**config.mk**
```make
export PLATFORM = ihp-sg13g2
export DESIGN_NAME = backward_maccum
export DESIGN_NICKNAME = d
export VERILOG_FILES = /design/src/rtl/backward_maccum.sv
export SDC_FILE = /design/constraint.sdc
export NUM_CORES = 2
export LEC_CHECK = 0
export BUFFER_PORTS_ARGS = -buffer_cell sg13g2_buf_2
export CELL_PAD_IN_SITES_DETAIL_PLACEMENT = 1
export CELL_PAD_IN_SITES_GLOBAL_PLACEMENT = 1
export CORE_MARGIN = 20
export CORE_UTILIZATION = 25
export CTS_BUF_LIST = sg13g2_buf_4 sg13g2_buf_8
export DETAILED_ROUTE_END_ITERATION = 10
export PLACE_DENSITY_LB_ADDON = 0.1
export SLEW_MARGIN = 20
export SYNTH_ARGS = -nofsm -noshare
export SYNTH_HDL_FRONTEND = slang
export SYNTH_SLANG_ARGS = --single-unit
export TNS_END_PERCENT = 10
```
**constraint.sdc**
```tcl
create_clock -name iCLK -period 11.4 [get_ports iCLK]
set_input_delay 0 -clock iCLK [delete_from_list [all_inputs] [get_ports iCLK]]
set_output_delay 0 -clock iCLK [all_outputs]
set_load 0.01 [all_outputs]
```
**src/rtl/backward_maccum.sv**
```systemverilog
// Backpropagation multiply-accumulate: err[p] = sum_c W[c][p]*delta[c], one column per cycle.
// Optional clamp of each result to the WF-bit range: define BACKWARD_MACCUM_SATURATE_EN.
module backward_maccum #(
    parameter int unsigned NP    = 7,
    parameter int unsigned NC    = 11,
    parameter int unsigned WF    = 5,
    parameter string       BURST = "yes"
) (
    input  logic                                 iCLK,
    input  logic                                 iRST,
    input  logic                                 iValid_AM_Weight,
    output logic                                 oReady_AM_Weight,
    input  logic [NC*NP*WF-1:0]                  iData_AM_Weight,
    input  logic                                 iValid_AM_Delta,
    output logic                                 oReady_AM_Delta,
    input  logic [NC*WF-1:0]                     iData_AM_Delta,
    output logic                                 oValid_BM_Error,
    input  logic                                 iReady_BM_Error,
    output logic [NP*($clog2(NC)+WF)-1:0]        oData_BM_Error
);

    localparam int unsigned WA       = $clog2(NC) + WF;
    localparam int unsigned CW       = (NC > 1) ? $clog2(NC) : 1;
    localparam int unsigned COL_BITS = NP * WF;
    localparam bit          BURST_EN = (BURST == "yes");
`ifdef BACKWARD_MACCUM_SATURATE_EN
    localparam logic signed [WA-1:0] SAT_MAX = WA'((2 ** (WF - 1)) - 1);
    localparam logic signed [WA-1:0] SAT_MIN = WA'(-(2 ** (WF - 1)));
`endif

    typedef enum logic [1:0] {
        IDLE  = 2'd0,
        ACCUM = 2'd1,
        OUT   = 2'd2
    } state_t;

    state_t                  state, state_n;
    logic [CW-1:0]           col;
    logic [NC*NP*WF-1:0]     w_q;
    logic [NC*WF-1:0]        d_q;
    logic signed [WA-1:0]    acc     [NP];
    logic signed [WA-1:0]    acc_sum [NP];
    logic signed [2*WF-1:0]  prod    [NP];
    logic signed [WF-1:0]    term    [NP];
    logic signed [WF-1:0]    d_cur;
    logic [NP*WA-1:0]        result;
    logic                    ready_c;
    logic                    both_valid;
    logic                    last_col;

    assign both_valid       = iValid_AM_Weight & iValid_AM_Delta;
    assign last_col         = (col == CW'(NC - 1));
    assign oReady_AM_Weight = ready_c;
    assign oReady_AM_Delta  = ready_c;

    // Next state and joined input handshake
    always_comb begin
        state_n = state;
        ready_c = 1'b0;
        unique case (state)
            IDLE: begin
                if (both_valid) begin
                    ready_c = 1'b1;
                    state_n = ACCUM;
                end
            end
            ACCUM: begin
                if (last_col) state_n = OUT;
            end
            OUT: begin
                if (iReady_BM_Error) begin
                    if (BURST_EN && both_valid) begin
                        ready_c = 1'b1;
                        state_n = ACCUM;
                    end else begin
                        state_n = IDLE;
                    end
                end
            end
            default: state_n = IDLE;
        endcase
        if (iRST) ready_c = 1'b0;
    end

    // Current column always sits in the low slice; latched vectors shift down each ACCUM cycle
    always_comb begin
        d_cur  = $signed(d_q[WF-1:0]);
        result = '0;
        for (int p = 0; p < int'(NP); p++) begin
            prod[p]    = $signed(w_q[p*WF +: WF]) * d_cur;
            term[p]    = WF'(prod[p] >>> (WF - 1));
            acc_sum[p] = acc[p] + WA'(term[p]);
`ifdef BACKWARD_MACCUM_SATURATE_EN
            if (acc_sum[p] > SAT_MAX)
                result[p*WA +: WA] = SAT_MAX;
            else if (acc_sum[p] < SAT_MIN)
                result[p*WA +: WA] = SAT_MIN;
            else
                result[p*WA +: WA] = acc_sum[p];
`else
            result[p*WA +: WA] = acc_sum[p];
`endif
        end
    end

    always_ff @(posedge iCLK or posedge iRST) begin
        if (iRST) begin
            state           <= IDLE;
            col             <= '0;
            w_q             <= '0;
            d_q             <= '0;
            oValid_BM_Error <= 1'b0;
            oData_BM_Error  <= '0;
            for (int p = 0; p < int'(NP); p++) acc[p] <= '0;
        end else begin
            state           <= state_n;
            oValid_BM_Error <= (state_n == OUT);
            if (ready_c) begin
                w_q <= iData_AM_Weight;
                d_q <= iData_AM_Delta;
                col <= '0;
                for (int p = 0; p < int'(NP); p++) acc[p] <= '0;
            end else if (state == ACCUM) begin
                w_q <= w_q >> COL_BITS;
                d_q <= d_q >> WF;
                col <= col + CW'(1);
                for (int p = 0; p < int'(NP); p++) acc[p] <= acc_sum[p];
                if (last_col) oData_BM_Error <= result;
            end
        end
    end

endmodule

```
==> results.json <==
{
  "outcome": "finished, violations left",
  "failing_checks": "max-fanout violations",
  "wl_per_cell_microns": 38.7,
  "pwr-share-clk": 0.126,
  "fillCellCount": 18100,
  "synth.area.top_cells": "sg13g2_dfrbpq_1 44%, sg13g2_o21ai_1 9.7%, sg13g2_a22oi_1 7.1%, sg13g2_nand2_1 4.9%, sg13g2_buf_1 4.5%",
  "syn_avg_cell_area_sq_um": 14.5,
  "fp.dieArea_sq_um": 294000,
  "switching_share": 0.376,
  "number_of_endpoints_failing_setup_at_the_final_stage": 0,
  "layout.nets": 5877,
  "number_of_distinct_library_cell_variants_in_the_gate_level_netlist_after_synthesis": 34,
  "path_common_cell": "sg13g2_buf_1",
  "clk_pin_slew_ns": 0.04,
  "power_dens_cells_nw_per_um2": 124,
  "fin_worst_skew_ns": 0.0410,
  "maxSlewHeadroom": 0.777,
  "vias": 34300,
  "worst_ep_arrival_time_ns": 4.53,
  "sum_of_buffers_and_inverters_on_the_critical_path": 6,
  "grt_max_degree": 17,
  "peak_per_stage_delay_on_the_critical_path_ns": 0.45,
  "ctsLongestPathBuffers": 3,
  "viasPerCell": 6.30,
  "timing.critical_path.fanout_max": 8,
  "grt_overflow": 0,
  "detail_route.iter0.violations": 1651,
  "period_needed_ns": 4.26,
  "slew_violations": 0,
  "rows": 132,
  "dp_hpwl_microns": 166000,
  "unrepaired_setup_endpoints_after_global_routing": "no",
  "placement.io_buffers": 510,
  "yosysSeqAreaShare": 0.445,
  "p_int_mw": 5.99,
  "groute.usage.overall": 0.0891,
  "yosys_most_used_dff": "sg13g2_dfrbpq_1",
  "post_cts_resize_count": 0,
  "synth_area_sq_um": 63000,
  "clock_sinks": 572,
  "worstSetupEndpointType": "flip-flop",
  "synth_largest_type_area_fraction": 0.445,
  "startpoint_type": "flip-flop",
  "grt_first_pass_wirelength_microns": 300000,
  "yosys.cell_count.top_type": "sg13g2_o21ai_1",
  "fp.dieH_microns": 542,
  "worst_path_max_delay_cell": "sg13g2_xor2_1",
  "synth_area_leader_cell": "sg13g2_dfrbpq_1",
  "fmax_mhz": 235,
  "synth.yosys.warnings": 1,
  "finalCoreUtilization": 0.310,
  "postSynthRegisterBits": 572,
  "drt-total-wl_microns": 211000,
  "start_util": 0.252,
  "cts_tree": "built",
  "min_period_over_period": 0.374,
  "detail_route.first_pass.iterations": 4,
  "combinationalPowerShare": 0.446,
  "routabilityCongestion": 0.574,
  "area_growth_pct": 23.3,
  "layout-drive-gt1-share": 0.114,
  "synth.cells.most_frequent": "670 x sg13g2_o21ai_1, 572 x sg13g2_dfrbpq_1, 427 x sg13g2_nand2_1",
  "final_routed_drc_violation_total": 0,
  "syn_nets": 4778,
  "worst-endpoint-required_ns": 11.67,
  "insertion_delay_ns": 0.42,
  "hold_ws_ns": 0.156,
  "leak_nw": 10800,
  "netlist_instances": 4333,
  "grt_pass1_vias": 37100,
  "max-vdd-ir-drop_v": 0.00619,
  "antenna_violations_before_repair": 6,
  "relative_contribution_of_sequential_cells_to_total_power": 0.428,
  "ios": 511,
  "netSwitchingPower_mw": 3.61,
  "tightestPinTransition_ns": 0.558,
  "timing.max_cap.violations": 0,
  "cts-htree-levels": 4,
  "min-delay-path-class": "in -> async",
  "crit_path_cell_trace": "buf_1 > buf_1 > buf_1 > buf_1 > buf_1 > nand3_1 > and2_1 > a221oi_1 > xnor2_1 > a21oi_1 > a22oi_1 > buf_1 > a21o_1 > a221oi_1 > or3_1 > a221oi_1 > xor2_1 > mux2_1 > xor2_1 > o21ai_1",
  "finalPower_mw": 9.61,
  "fanout_violations": 1,
  "finalHoldViolations": 0,
  "finalSetupTns_ns": 0,
  "timing_worst_setup_path_type": "reg -> reg",
  "well_tap_count": 0,
  "tritoncts.num_buffers": 90,
  "ctsRootBufferMaster": "sg13g2_buf_8",
  "core_region_area_sq_um": 250000,
  "postRouteAntennaNets": 0,
  "post-cts-setup-buffer-count": 0,
  "insertedDiodeCount": 0,
  "floorplan.die.width_microns": 542,
  "path_delay_family": "compound AO/OA/AOI/OAI gates"
}
==> cells by family (layout without fill, tap and decap cells) <==
kind of cell,count (synthesis),after routing,share of synthesized area
simple gates,1159,1159,0.161
buf+inv,884,1998,0.0955
mux,59,59,0.0170
xor+xnor,264,264,0.0609
compound gates,1395,1395,0.221
flops,572,572,0.445
==> cells in the final DEF, fill, tap and decap left out <==
cell | netlist | final
sg13g2_or4_1 | 19 | 19
sg13g2_and4_1 | 14 | 14
sg13g2_nand3_1 | 125 | 125
sg13g2_buf_1 | 389 | 462
sg13g2_nor2b_1 | 21 | 21
sg13g2_xor2_1 | 86 | 86
sg13g2_dlygate4sd3_1 | 0 | 495
sg13g2_nand2_1 | 427 | 427
sg13g2_nor2_1 | 132 | 132
sg13g2_inv_2 | 0 | 2
sg13g2_inv_1 | 424 | 432
sg13g2_buf_2 | 44 | 510
sg13g2_a21oi_1 | 197 | 197
sg13g2_a221oi_1 | 43 | 43
sg13g2_o21ai_1 | 670 | 670
sg13g2_a21oi_2 | 4 | 4
sg13g2_nor3_2 | 2 | 2
sg13g2_and3_1 | 18 | 18
sg13g2_nor4_2 | 3 | 3
sg13g2_or3_1 | 39 | 39
sg13g2_or2_1 | 46 | 46
sg13g2_nand2_2 | 2 | 2
sg13g2_xnor2_1 | 178 | 178
sg13g2_nor3_1 | 61 | 61
sg13g2_nand2b_1 | 50 | 50
sg13g2_and2_1 | 106 | 106
sg13g2_a22oi_1 | 413 | 413
sg13g2_a21o_1 | 68 | 68
sg13g2_nor4_1 | 24 | 24
sg13g2_dfrbpq_1 | 572 | 572
sg13g2_mux2_1 | 59 | 59
sg13g2_nand4_1 | 55 | 55
sg13g2_nand3b_1 | 15 | 15
sg13g2_buf_8 | 7 | 97
==> registers in the layout (all words and copies together), names as in the netlist <==
name	flops
state	1
col	4
oData_BM_Error	63
w_q	385
acc	63
d_q	55
oValid_BM_Error	1
==> tightest hold or removal path, delay by kind of cell <==
kind,cells,cell delay [ns]
buf+inv,3,0.42
==> area by class of cell <==
cell class / count / area [sq um] / area share
Sequential cell: 572 / 28000 / 0.361
Timing Repair Buffer: 1467 / 16100 / 0.207
Inverter: 424 / 2310 / 0.0297
Clock inverter: 10 / 58.1 / 0.000747
Clock buffer: 97 / 2290 / 0.0295
Multi-Input combinational cell: 2877 / 29000 / 0.373
==> power by group through the flow <==
stage | clock network (mW) | logic (mW) | registers [mW]
2_1_floorplan | 0 | 3.10 | 4.07
3_3_place_gp | 0 | 4.16 | 4.18
3_5_place_dp | 0 | 4.19 | 4.17
4_1_cts | 1.22 | 4.36 | 4.13
5_1_grt | 1.30 | 4.86 | 4.18
6_report | 1.21 | 4.29 | 4.11
==> per-layer routing <==
| layer | vias to the layer above | routed length, microns | GRT usage | share of wire |
|---|---|---|---|---|
| Metal2 | 16400 | 114000 | 0.218 | 0.54 |
| Metal5 | - | 105 | 0 | 0.00050 |
| Metal1 | 17500 | - | - | - |
| Metal3 | 427 | 93900 | 0.144 | 0.45 |
| Metal4 | 12 | 2940 | 0.000698 | 0.014 |
==> worst paths after layout <==
kind                                            to            startpoint  cells after the start  slack, ns
worst max-delay path             oData_BM_Error[8]                d_q[3]                     20       7.14
worst min-delay path                       d_q[29]                  iRST                      3       0.16
worst max register to register   oData_BM_Error[8]                d_q[3]                     20       7.14
worst min register to register  oData_BM_Error[61]    oData_BM_Error[61]                      2       0.28
max in group asynchronous                  w_q[72]                  iRST                     12       8.76
min in group iCLK                         w_q[183]  iData_AM_Weight[183]                      4       0.16
==> what timing repair did <==
action	in CTS	in global routing
hold buffers	443	52
setup endpoints to repair	0	0
endpoints found under the hold margin	442	52
==> metrics by stage <==
step                      cell area [sq um]  std cells  worst slack (ns)
final                                 77700       5447              7.14
after global routing                  77700       5447              6.74
after CTS                             76800       5395              7.09
after detailed placement              67300       4845              7.12
after global placement                67300       4845              7.22
after floorplan                       63000       4333              1.36
No activity file was read; power rests on OpenSTA's default activity.
